`config.mk`:
```
export PLATFORM = asap7
export DESIGN_NAME = drum_strike_detector
export DESIGN_NICKNAME = d
export VERILOG_FILES = /design/src/rtl/drum_strike_detector.sv
export SDC_FILE = /design/constraint.sdc
export NUM_CORES = 1
export LEC_CHECK = 0
export BUFFER_PORTS_ARGS = -buffer_cell BUFx2_ASAP7_75t_R
export CORE_UTILIZATION = 60
export CORNER = BC
export DETAILED_ROUTE_END_ITERATION = 8
export PLACE_DENSITY = 0.85
export SLEW_MARGIN = 20
export SYNTH_ARGS = -nofsm -noshare
export SYNTH_HDL_FRONTEND = slang
export SYNTH_SLANG_ARGS = --single-unit
```
`constraint.sdc`:
```
# times in ps, capacitances in fF
create_clock -name clk -period 406 [get_ports clk]
set_clock_uncertainty 10 [all_clocks]
set_input_delay 20.3 -clock clk [delete_from_list [all_inputs] [get_ports clk]]
set_output_delay 20.3 -clock clk [all_outputs]
set_load 5 [all_outputs]
```
`src/rtl/drum_strike_detector.sv`:
```
// Drum strike detector: watches one gyro axis for a swing that rises above THRESH,
// peaks, and falls back to RELEASE; reports the peak, a hit count and swing aborts.
module drum_strike_detector #(
    parameter logic [1:0]         AXIS        = 2'd1,
    parameter logic               NEG_POL     = 1'b0,
    parameter logic signed [15:0] THRESH      = 16'sd2000,
    parameter logic signed [15:0] RELEASE     = 16'sd500,
    parameter logic [7:0]         SWING_MAX   = 8'd64,
    parameter logic [17:0]        REFRACT_CYC = 18'd150000
) (
    input  logic        clk,
    input  logic        rst,
    input  logic        enable,
    input  logic        gyro_valid,
    input  logic [15:0] gyro_x,
    input  logic [15:0] gyro_y,
    input  logic [15:0] gyro_z,
    output logic        strike,
    output logic [15:0] strike_vel,
    output logic [7:0]  strike_count,
    output logic        swing_timeout,
    output logic        armed
);

    typedef enum logic [1:0] {IDLE, SWING, REFRACT} state_t;

    localparam logic signed [16:0] THR17 = {THRESH[15], THRESH};
    localparam logic signed [16:0] REL17 = {RELEASE[15], RELEASE};
    localparam logic [17:0]        REFRACT_LOAD = REFRACT_CYC - 18'd1;

    state_t             state, state_next;
    logic [15:0]        axis_raw;
    logic signed [16:0] v;
    logic signed [16:0] peak, peak_next, peak_upd;
    logic [7:0]         cnt, cnt_next, cnt_inc;
    logic [17:0]        ref_cnt, ref_next;
    logic               fire_strike, fire_timeout;

    always_comb begin
        case (AXIS)
            2'd0:    axis_raw = gyro_x;
            2'd1:    axis_raw = gyro_y;
            default: axis_raw = gyro_z;
        endcase
    end

    // Negating -32768 would overflow 16 bits, so it clamps to the largest positive rate.
    always_comb begin
        v = $signed({axis_raw[15], axis_raw});
        if (NEG_POL) begin
            if (axis_raw == 16'h8000) v = 17'sd32767;
            else                      v = -$signed({axis_raw[15], axis_raw});
        end
    end

    assign cnt_inc  = cnt + 8'd1;
    assign peak_upd = (v > peak) ? v : peak;

    always_comb begin
        state_next   = state;
        peak_next    = peak;
        cnt_next     = cnt;
        ref_next     = ref_cnt;
        fire_strike  = 1'b0;
        fire_timeout = 1'b0;
        if (!enable) begin
            state_next = IDLE;
            peak_next  = '0;
            cnt_next   = '0;
            ref_next   = '0;
        end else begin
            case (state)
                IDLE: begin
                    if (gyro_valid && v >= THR17) begin
                        state_next = SWING;
                        peak_next  = v;
                        cnt_next   = 8'd1;
                    end
                end
                SWING: begin
                    if (gyro_valid) begin
                        peak_next = peak_upd;
                        cnt_next  = cnt_inc;
                        // Release wins over timeout when both happen on one sample.
                        if (v <= REL17) begin
                            state_next  = REFRACT;
                            ref_next    = REFRACT_LOAD;
                            fire_strike = 1'b1;
                        end else if (cnt_inc == SWING_MAX) begin
                            state_next   = REFRACT;
                            ref_next     = REFRACT_LOAD;
                            fire_timeout = 1'b1;
                        end
                    end
                end
                REFRACT: begin
                    if (ref_cnt == '0) state_next = IDLE;
                    else               ref_next   = ref_cnt - 18'd1;
                end
                default: state_next = IDLE;
            endcase
        end
    end

    always_ff @(posedge clk or posedge rst) begin
        if (rst) begin
            state         <= IDLE;
            peak          <= '0;
            cnt           <= '0;
            ref_cnt       <= '0;
            strike        <= 1'b0;
            swing_timeout <= 1'b0;
            strike_vel    <= '0;
            strike_count  <= '0;
            armed         <= 1'b0;
        end else begin
            state         <= state_next;
            peak          <= peak_next;
            cnt           <= cnt_next;
            ref_cnt       <= ref_next;
            strike        <= fire_strike;
            swing_timeout <= fire_timeout;
            armed         <= enable && (state_next == IDLE);
            if (fire_strike) begin
                strike_vel   <= peak_upd[15:0];
                strike_count <= strike_count + 8'd1;
            end
        end
    end

endmodule

```
==> results of run 1 <==
[cells in the mapped netlist (2+ instances only)]
cell type and count:
AO22x2 10, BUFx2 10, BUFx3 6, OA211x2 31, NAND2x1 13, AND4x1 6
OR3x1 42, AND5x1 5, AO32x1 5, AOI22x1 2, XOR2x2 5, OA21x2 14
AO22x1 9, OA22x2 4, AO21x1 18, OAI21x1 17, AO21x2 2, OR5x1 2
AOI21x1 8, OAI22x1 2, INVx1 66, DFFASRHQNx1 72, AND2x2 12, AND5x2 2
XOR2x1 4, OR2x2 9, AND3x1 17, NOR2x1 5, XNOR2x2 7
[flip-flops by register name, indices dropped and copies added, names as in the netlist]
name,flops
ref_cnt,18
peak,17
strike_vel,16
cnt,8
strike_count,8
state,2
armed,1
strike,1
swing_timeout,1
[routing by layer]
metal | part of all wire | vias to the layer above
M4 | 0.10 | 41
M7 | 0 | -
M1 | - | 1688
M6 | 0 | 0
M3 | 0.54 | 334
M2 | 0.33 | 2541
M5 | 0.026 | 0
[power by group through the flow]
stage	Combinational, mW	Clock (mW)	Sequential [mW]
after floorplan	0.203	0	0.274
after global placement	0.251	0	0.278
after detailed placement	0.254	0	0.279
after CTS	0.262	0.142	0.272
after global routing	0.276	0.149	0.275
final	0.266	0.141	0.272
[critical path, delay by kind of cell, from the launching register on]
| kind | cells | cell delay [ps] |
|---|---|---|
| AND/OR/NAND/NOR | 3 | 77 |
| flip-flops | 1 | 55 |
| AO/OA/AOI/OAI | 5 | 154 |
[logic make-up after synthesis]
group,Yosys count,synth area share
xor+xnor,16,0.0436
flops,72,0.453
compound gates,124,0.241
other cells,1,0.000726
simple gates,118,0.188
buf+inv,83,0.0712
fa+ha+maj,1,0.00218
[area by class of cell]
cell class              instances  share of cell area
clock buffers                  10              0.0101
multi-input cells             259               0.396
clock inverters                 5             0.00566
tie cells                      72              0.0437
inverters                      66              0.0402
well taps                      72              0.0291
flip-flops and latches         72               0.378
repair buffers                 88              0.0964
[worst min path at each step]
stage                     to  slack (ps)  cells after the start
detailed placement  peak[13]          32                      2
floorplan            peak[8]          14                      1
CTS                 peak[13]           2                      4
global placement     peak[0]          32                      2
global route        peak[12]         0.5                      4
finish              peak[12]           3                      4
[timing repair]
item	in CTS	in global routing
setup buffers	0	0
resized for setup	0	0
hold buffers	34	3
hold endpoints to repair	30	15
endpoints found under the setup margin	0	0
[through the flow]
step           worst slack [ps]  hold slack (ps)  power [mW]  instances  instance area [um2]
6_report                   91.1             3.17       0.680        644                 72.1
5_1_grt                    83.0            0.523       0.700        644                 72.1
4_1_cts                    93.0             1.97       0.677        639                 71.3
3_5_place_dp                100             32.1       0.533        590                 67.7
3_3_place_gp                103             31.8       0.529        590                 67.7
2_1_floorplan               124             13.7       0.478        486                 63.3
==> results.txt, run 1 <==
startpoint of the worst-slack reg-to-reg timing path: peak[12]
most common cell after layout, fill and taps aside: BUFx2
DRT antenna net count: 0
CTS tree: built
critical path startpoint category: flop
H-tree levels: 3
P per Cell Area: 9430 nW/um2
FMAX: 3180 MHz
Setup CP Type: reg2reg
synth top area cells: DFFASRHQNx1 45%, OR3x1 6.1%, OA211x2 6.0%, INVx1 4.8%, OAI21x1 3.3%
Final GP Congestion: 0.546
die extent in x: 12.0 um
Max Cap Viol: 0
Worst-path clk slew: 28 ps
hold path startpoint: gyro_y[12]
Synth top area share: 0.453
DR vias: 4604
vias in the first global route: 4238
Mapped Cells: 415
Ant. Diodes: 0
fin crit period: 315 ps
reg2reg end: peak[10]
Die ar.: 144 um2
status: complete, no violations
worst path required time: 430 ps
most used cell, CP: AND4x1
first-pass GRT wire length: 1960 um
fraction of layout cells with a size suffix above 1: 0.357
M3 WL: 647 um
Synth Flop Type: DFFASRHQNx1
CP Capture Type: flop
critical path cell sequence: AOI22x1, AND4x1, AND4x1, OAI21x1, OA211x2, OR3x1, AOI211x1, AO22x1
TritonCTS buffer count: 9
worst skew pair latency: 48 ps
Initial Util: 0.620
most used routing layer: M2
CTS sink cnt: 72
FF-to-FF path depth: 8
critical path peak fanout: 15
Clock Power Share: 0.208
CP endpoint: peak[10]
fin crit share: 0.776
worst hold path class: in2reg
io pins: 79
Clock Path Buffers: 2
measured slew at the worst slew-check pin: 127 ps
Synth cell types: 39
Setup TNS: 0 ps
Synth Area per Inst: 0.145 um2
final setup vio count: 0
area delta synth->final: 19.8%
Core Area: 97.1 um2
Synth area leader: DFFASRHQNx1
ys async rst share: 1.00
WL final: 1200 um
Starting DRT DRC Count: 133
worst reg-to-reg setup slack: 91 ps
M4 WL: 125 um
Peak VDD IR: 3.51 mV
Static Leakage: 34.4 nW
Die Y: 12.0 um
routed length per placed instance: 1.86 um
grt M4 use: 0.0214
final slew viol count: 0
Root Buffer: BUFx2
GR Layer Usage M2: 0.222
most frequent cells in the layout: 93 x BUFx2, 72 x DFFASRHQNx1, 72 x TIEHIx1
switching pwr: 0.279 mW
area of the multi-input gates: 28.6 um2
max incr delay on CP: 56 ps
crit path from: peak[12]
Switching Fraction: 0.411
nets: 620
Fin. Hold Viols: 0
Slowest cell on crit path: AOI211x1
Util after Layout: 0.743
Vias per Instance: 7.15
Slew HR: 0.603
M3 Usage GRT: 0.221
gr ovfl total: 0
Seq pwr share: 0.400
FP Rows: 36
FILL cells: 467
RSZ-0062 raised after global routing: no
Total GRT Usage: 0.101
DRT M2 WL: 394 um
largest net degree at the start of global routing: 73
flops & latches, synth: 72
drc violations: 0
power share of the combinational group: 0.392
Crit path arrival time: 339 ps
yosys warns: 1
Detailed Routing Iterations Pass 1: 4
Port Buffers: 46
Synth Cell Area: 60.2 um2
Register Area: 27.3 um2
register area share after synthesis: 0.453
Post-DP HPWL: 797 um
Pint: 0.401 mW
Note: power is estimated with default switching activity, not from simulation.
==> run 2: changes to the inputs <==
ABC_AREA = 1   (was not set)
CORE_UTILIZATION = 54   (was 60)
PLACE_DENSITY = 0.8   (was 0.85)
clock period = 280 ps   (was 406 ps; I/O delays follow)
==> run 2 against run 1 <==
The flow now finishes with violations (negative hold slack). Setup slack lost 83 ps. First-iteration DRC count down 14%. Cell count rose by 32%. Synthesized area grew 34%. Utilization down 9.5 points. Fmax increased by 16%. Critical path type unchanged. Largest cell class unchanged. Highest routed layer unchanged.
==> results.txt, run 2 <==
status: finished with violations
violated checks: negative hold slack
CTS sink cnt: 72
Synth area leader: DFFASRHQNx1
FP Rows: 44
io pins: 79
Post-synth top cells: 84 x NAND2x1, 83 x INVx1, 72 x DFFASRHQNx1, 51 x NOR2x1, 50 x OAI21x1
Hold WS: -3.07 ps
Vias per Instance: 6.33
fraction of layout cells with a size suffix above 1: 0.302
highest metal used: M5
critical path startpoint category: flop
Final GP Congestion: 0.562
Initial Util: 0.557
synth top area cells: DFFASRHQNx1 34%, NAND2x1 9.1%, OAI21x1 7.2%, AOI21x1 6.5%, NOR2x1 5.5%
Die ar.: 202 um2
Crit path arrival time: 298 ps
fin crit share: 0.972
pre-CTS setup slack: 16.3 ps
Fin. Hold Viols: 5
Slew HR: 0.697
Synth Cell Area: 80.5 um2
Non-Filler Instances: 849
FF-to-FF path depth: 13
M3 WL: 730 um
worst path required time: 306 ps
Post-DP HPWL: 1050 um
Register Area: 27.3 um2
worst reg-to-reg setup slack: 8 ps
max reg flops: 18
gr ovfl total: 0
largest net degree at the start of global routing: 49
measured slew at the worst slew-check pin: 97.0 ps
M4 WL: 135 um
reg2reg end: peak[2]
Seq pwr share: 0.311
startpoint of the worst-slack reg-to-reg timing path: peak[13]
area of the multi-input gates: 45.8 um2
Synth top area share: 0.339
Mapped Cells: 596
CP Capture Type: flop
Detailed Routing Iterations Pass 1: 4
most frequent cells in the layout: 86 x BUFx2, 84 x NAND2x1, 82 x INVx1
Pint: 0.796 mW
power share of the combinational group: 0.475
drc violations: 0
first-pass GRT wire length: 2340 um
TritonCTS buffer count: 9
Largest Register: ref_cnt
register area share after synthesis: 0.339
RSZ-0062 raised after global routing: no
final setup vio count: 0
Switching Fraction: 0.434
Port Buffers: 46
Max Cap Viol: 0
critical path peak fanout: 22
Synth cell types: 31
yosys warns: 1
FMAX: 3670 MHz
Pwr Total: 1.41 mW
count leader, synth: NAND2x1
H-tree levels: 3
Ant. Diodes: 0
DRT antenna net count: 0
Root Buffer: BUFx4
worst hold path class: in2async
Setup CP Type: reg2reg
dpl cells: 791
Peak VDD IR: 3.74 mV
P per Cell Area: 15000 nW/um2
Worst-path clk slew: 18 ps
die extent in x: 14.2 um
routed length per placed instance: 1.65 um
most common cell after layout, fill and taps aside: BUFx2
Core Area: 144 um2
Largest regs: ref_cnt x18, peak x17, strike_vel x16
area delta synth->final: 16.3%
fin crit period: 272 ps
DR vias: 5371
CP endpoint: peak[2]
flops & latches, synth: 72
worst skew pair latency: 48 ps
Clock Path Buffers: 2
DRT M2 WL: 495 um
crit path from: peak[13]
Clock Power Share: 0.214
CTS tree: built
Die Y: 14.2 um
Static Leakage: 50.2 nW
ys async rst share: 1.00
Starting DRT DRC Count: 115
Synth Flop Type: DFFASRHQNx1
final slew viol count: 0
Synth Area per Inst: 0.135 um2
Total GRT Usage: 0.0908
switching pwr: 0.611 mW
vias in the first global route: 5285
FILL cells: 713
Setup TNS: 0 ps
WL final: 1410 um
nets: 809
Final WS setup: 7.82 ps
==> run 2: changes by cell type in the layout (fill, tap and decap cells not counted), moves of 17 or more <==
cell	before	now
OR3x1	42	0
OAI21x1	17	50
NOR2x1	5	51
INVx1	65	82
NAND2x1	13	84
OA211x2	31	3
AOI21x1	8	45
NAND2x2	1	24
==> run 2: stage by stage <==
| stage | hold WS (ps) | cell area [um2] | util |
|---|---|---|---|
| final | -3.07 | 93.6 | 0.648 |
| after global routing | 0.734 | 93.6 | 0.648 |
| after CTS | 0.239 | 93.3 | 0.646 |
| after detailed placement | 23.1 | 88.5 | 0.613 |
| after global placement | 22.5 | 88.5 | 0.613 |
| after floorplan | 7.86 | 83.6 | - |
==> run 2: timing repair <==
action | CTS | global route
setup buffers | 0 | 3
endpoints found under the setup margin | 0 | 2
hold endpoints to repair | 66 | 0
hold buffers | 40 | 0
gates resized for setup | 0 | 0
==> run 2: cell families after synthesis <==
group           Yosys count  share of synthesized area
compound gates          141                      0.192
xor+xnor                 24                     0.0486
buf+inv                 121                     0.0910
flops                    72                      0.339
other cells               1                   0.000544
simple gates            237                      0.329
==> run 2: worst min-delay path by stage <==
stage | start | to | cells past startpoint | slack (ps)
after floorplan | gyro_y[14] | peak[14] | 2 | 8
after global placement | rst | strike_vel[9] | 2 | 22
after detailed placement | rst | strike_vel[9] | 2 | 23
after CTS | gyro_valid | swing_timeout | 4 | 0.2
after global routing | gyro_y[5] | peak[5] | 5 | 0.7
final | rst | peak[10] | 5 | -3
==> run 2: routing by layer <==
| layer | up-vias | global-route usage |
|---|---|---|
| M1 | 2107 | - |
| M2 | 2954 | 0.203 |
| M3 | 268 | 0.191 |
| M4 | 42 | 0.0198 |
| M5 | 0 | 0.0282 |
| M6 | 0 | 0 |
| M7 | - | 0 |
==> run 2: power groups by stage <==
stage | Combinational, mW | Clock (mW) | Sequential, mW
final | 0.668 | 0.301 | 0.438
after global routing | 0.699 | 0.316 | 0.442
after detailed placement | 0.651 | 0 | 0.448
after floorplan | 0.550 | 0 | 0.444
after CTS | 0.666 | 0.305 | 0.439
after global placement | 0.640 | 0 | 0.446
==> run 2: critical path: stages (launching register included) <==
cell and delay [ps]:
DFFASRHQNx1 57, XNOR2x2 28, NOR2x1 13, NAND2x2 12, INVx2 8, NAND2x2 12
INVx2 9, AOI21x1 9, OAI21x1 11, BUFx6f 25, NOR2x2 13, AOI21x1 12
OAI21x1 11, BUFx2 16
==> run 2: layout make-up <==
type                            count  area share
Tap cell                           88      0.0274
Clock buffer                       12      0.0173
Tie cell                           72      0.0337
Multi-Input combinational cell    402       0.490
Sequential cell                    72       0.292
Inverter                           89      0.0428
Timing Repair Buffer              111      0.0947
Clock inverter                      3     0.00280
==> run 3: changes to the inputs <==
CORE_MARGIN = 0.75   (was not set)
==> run 3 against run 2 <==
Total power fell by 2.5%. Non-clock buffer count fell by 4. Largest cell class unchanged. Setup slack improved by 2.3 ps. The flow still finishes with violations (negative hold slack). Register-to-register slack better by 2 ps. Largest power group unchanged. Die area down 6.9%. Global-route usage rose by 0.32 points. Sequential cell count is the same.
==> results.txt, run 3 (synthesized netlist as in run 2, its figures left out) <==
status: finished with violations
violated checks: negative hold slack
P per Cell Area: 14800 nW/um2
Pint: 0.764 mW
vias in the first global route: 5203
crit path from: peak[7]
FILL cells: 742
Hold WS: -4.21 ps
Final WS setup: 10.1 ps
Setup CP Type: reg2reg
routed length per placed instance: 1.61 um
M3 WL: 703 um
worst path required time: 305 ps
Setup TNS: 0 ps
CP Capture Type: flop
CTS tree: built
Die ar.: 188 um2
area delta synth->final: 15.4%
Worst-path clk slew: 18 ps
reg2reg end: peak[0]
Slew HR: 0.433
io pins: 79
startpoint of the worst-slack reg-to-reg timing path: peak[7]
Ant. Diodes: 0
critical path startpoint category: flop
drc violations: 0
Static Leakage: 49.4 nW
CTS sink cnt: 72
Detailed Routing Iterations Pass 1: 4
power share of the combinational group: 0.478
Final GP Congestion: 0.558
most frequent cells in the layout: 87 x BUFx2, 84 x NAND2x1, 82 x INVx1
Clock Path Buffers: 2
die extent in x: 13.7 um
FMAX: 3710 MHz
Peak VDD IR: 3.68 mV
Post-DP HPWL: 988 um
postcts setup bufs: 0
post-CTS resize count: 0
Largest regs: ref_cnt x18, peak x17, strike_vel x16
Largest Register: ref_cnt
pre-CTS setup slack: 16.5 ps
Starting DRT DRC Count: 101
H-tree levels: 3
Pwr Total: 1.37 mW
Clock Power Share: 0.200
Switching Fraction: 0.443
Non-Filler Instances: 846
Die Y: 13.7 um
measured slew at the worst slew-check pin: 181 ps
Vias per Instance: 6.42
Max Cap Viol: 0
dpl cells: 790
Fin. Hold Viols: 10
M4 WL: 111 um
DRT antenna net count: 0
hold buffer count at cts: 40
worst skew pair latency: 48 ps
TritonCTS buffer count: 9
final setup vio count: 0
first-pass GRT wire length: 2340 um
worst hold path class: in2async
fraction of layout cells with a size suffix above 1: 0.299
gr ovfl total: 0
switching pwr: 0.608 mW
fin crit period: 270 ps
Core Area: 144 um2
most common cell after layout, fill and taps aside: BUFx2
Seq pwr share: 0.322
Root Buffer: BUFx4
FP Rows: 44
largest net degree at the start of global routing: 73
worst reg-to-reg setup slack: 10 ps
Initial Util: 0.557
RSZ-0062 raised after global routing: no
Port Buffers: 46
final slew viol count: 0
Crit path arrival time: 295 ps
max reg flops: 18
highest metal used: M5
fin crit share: 0.964
critical path peak fanout: 16
Total GRT Usage: 0.0940
nets: 805
FF-to-FF path depth: 13
WL final: 1360 um
DRT M2 WL: 506 um
DR vias: 5431
==> run 3: cell types whose count changed in the layout (fill, tap and decap cells not counted), sizes merged <==
cell,before,now
INV,92,93
BUF,123,119
==> run 3: power groups by stage <==
stage / clock network [mW] / logic, mW / registers, mW
4_1_cts: 0.277 / 0.659 / 0.441
5_1_grt: 0.289 / 0.685 / 0.445
3_3_place_gp: 0 / 0.635 / 0.448
3_5_place_dp: 0 / 0.643 / 0.450
2_1_floorplan: 0 / 0.550 / 0.444
6_report: 0.275 / 0.656 / 0.441
==> run 3: final cells by class <==
| class | count | area (um2) | area share |
|---|---|---|---|
| Clock inverter | 4 | 0.321 | 0.00345 |
| Multi-Input combinational cell | 402 | 45.8 | 0.493 |
| Inverter | 89 | 4.01 | 0.0432 |
| Timing Repair Buffer | 107 | 8.34 | 0.0898 |
| Tap cell | 88 | 2.57 | 0.0276 |
| Tie cell | 72 | 3.15 | 0.0339 |
| Clock buffer | 12 | 1.40 | 0.0151 |
| Sequential cell | 72 | 27.3 | 0.294 |
==> run 3: worst max-delay path by stage <==
stage | endpoint | cells after the start
after global routing | ref_cnt[2] | 12
after floorplan | ref_cnt[17] | 12
after detailed placement | ref_cnt[2] | 12
after global placement | ref_cnt[2] | 12
after CTS | ref_cnt[2] | 12
final | peak[0] | 13
==> run 3: worst max-delay path, cell delays in order, from the launching register on <==
cell and delay (ps):
DFFASRHQNx1 58, XNOR2x1 26, NOR2x1 18, INVx2 10
NOR2x2 11, INVx2 9, OAI21x1 8, AOI21x1 11
OAI21x1 12, BUFx6f 22, NOR2x2 12, AOI21x1 12
OAI21x1 11, BUFx2 15
==> run 3: through the flow <==
step	utilization	area, um2	hold slack [ps]
global route	0.644	92.9	0.632
finish	0.644	92.9	-4.21
floorplan	-	83.6	7.86
detailed placement	0.611	88.3	27.6
global placement	0.611	88.3	27.3
CTS	0.644	92.9	0.176
==> run 3: per-layer routing <==
metal / track usage / vias to the layer above
M1: - / 2101
M2: 0.211 / 3016
M3: 0.196 / 274
M4: 0.0192 / 40
M5: 0.0304 / 0
M6: 0 / 0
M7: 0 / -
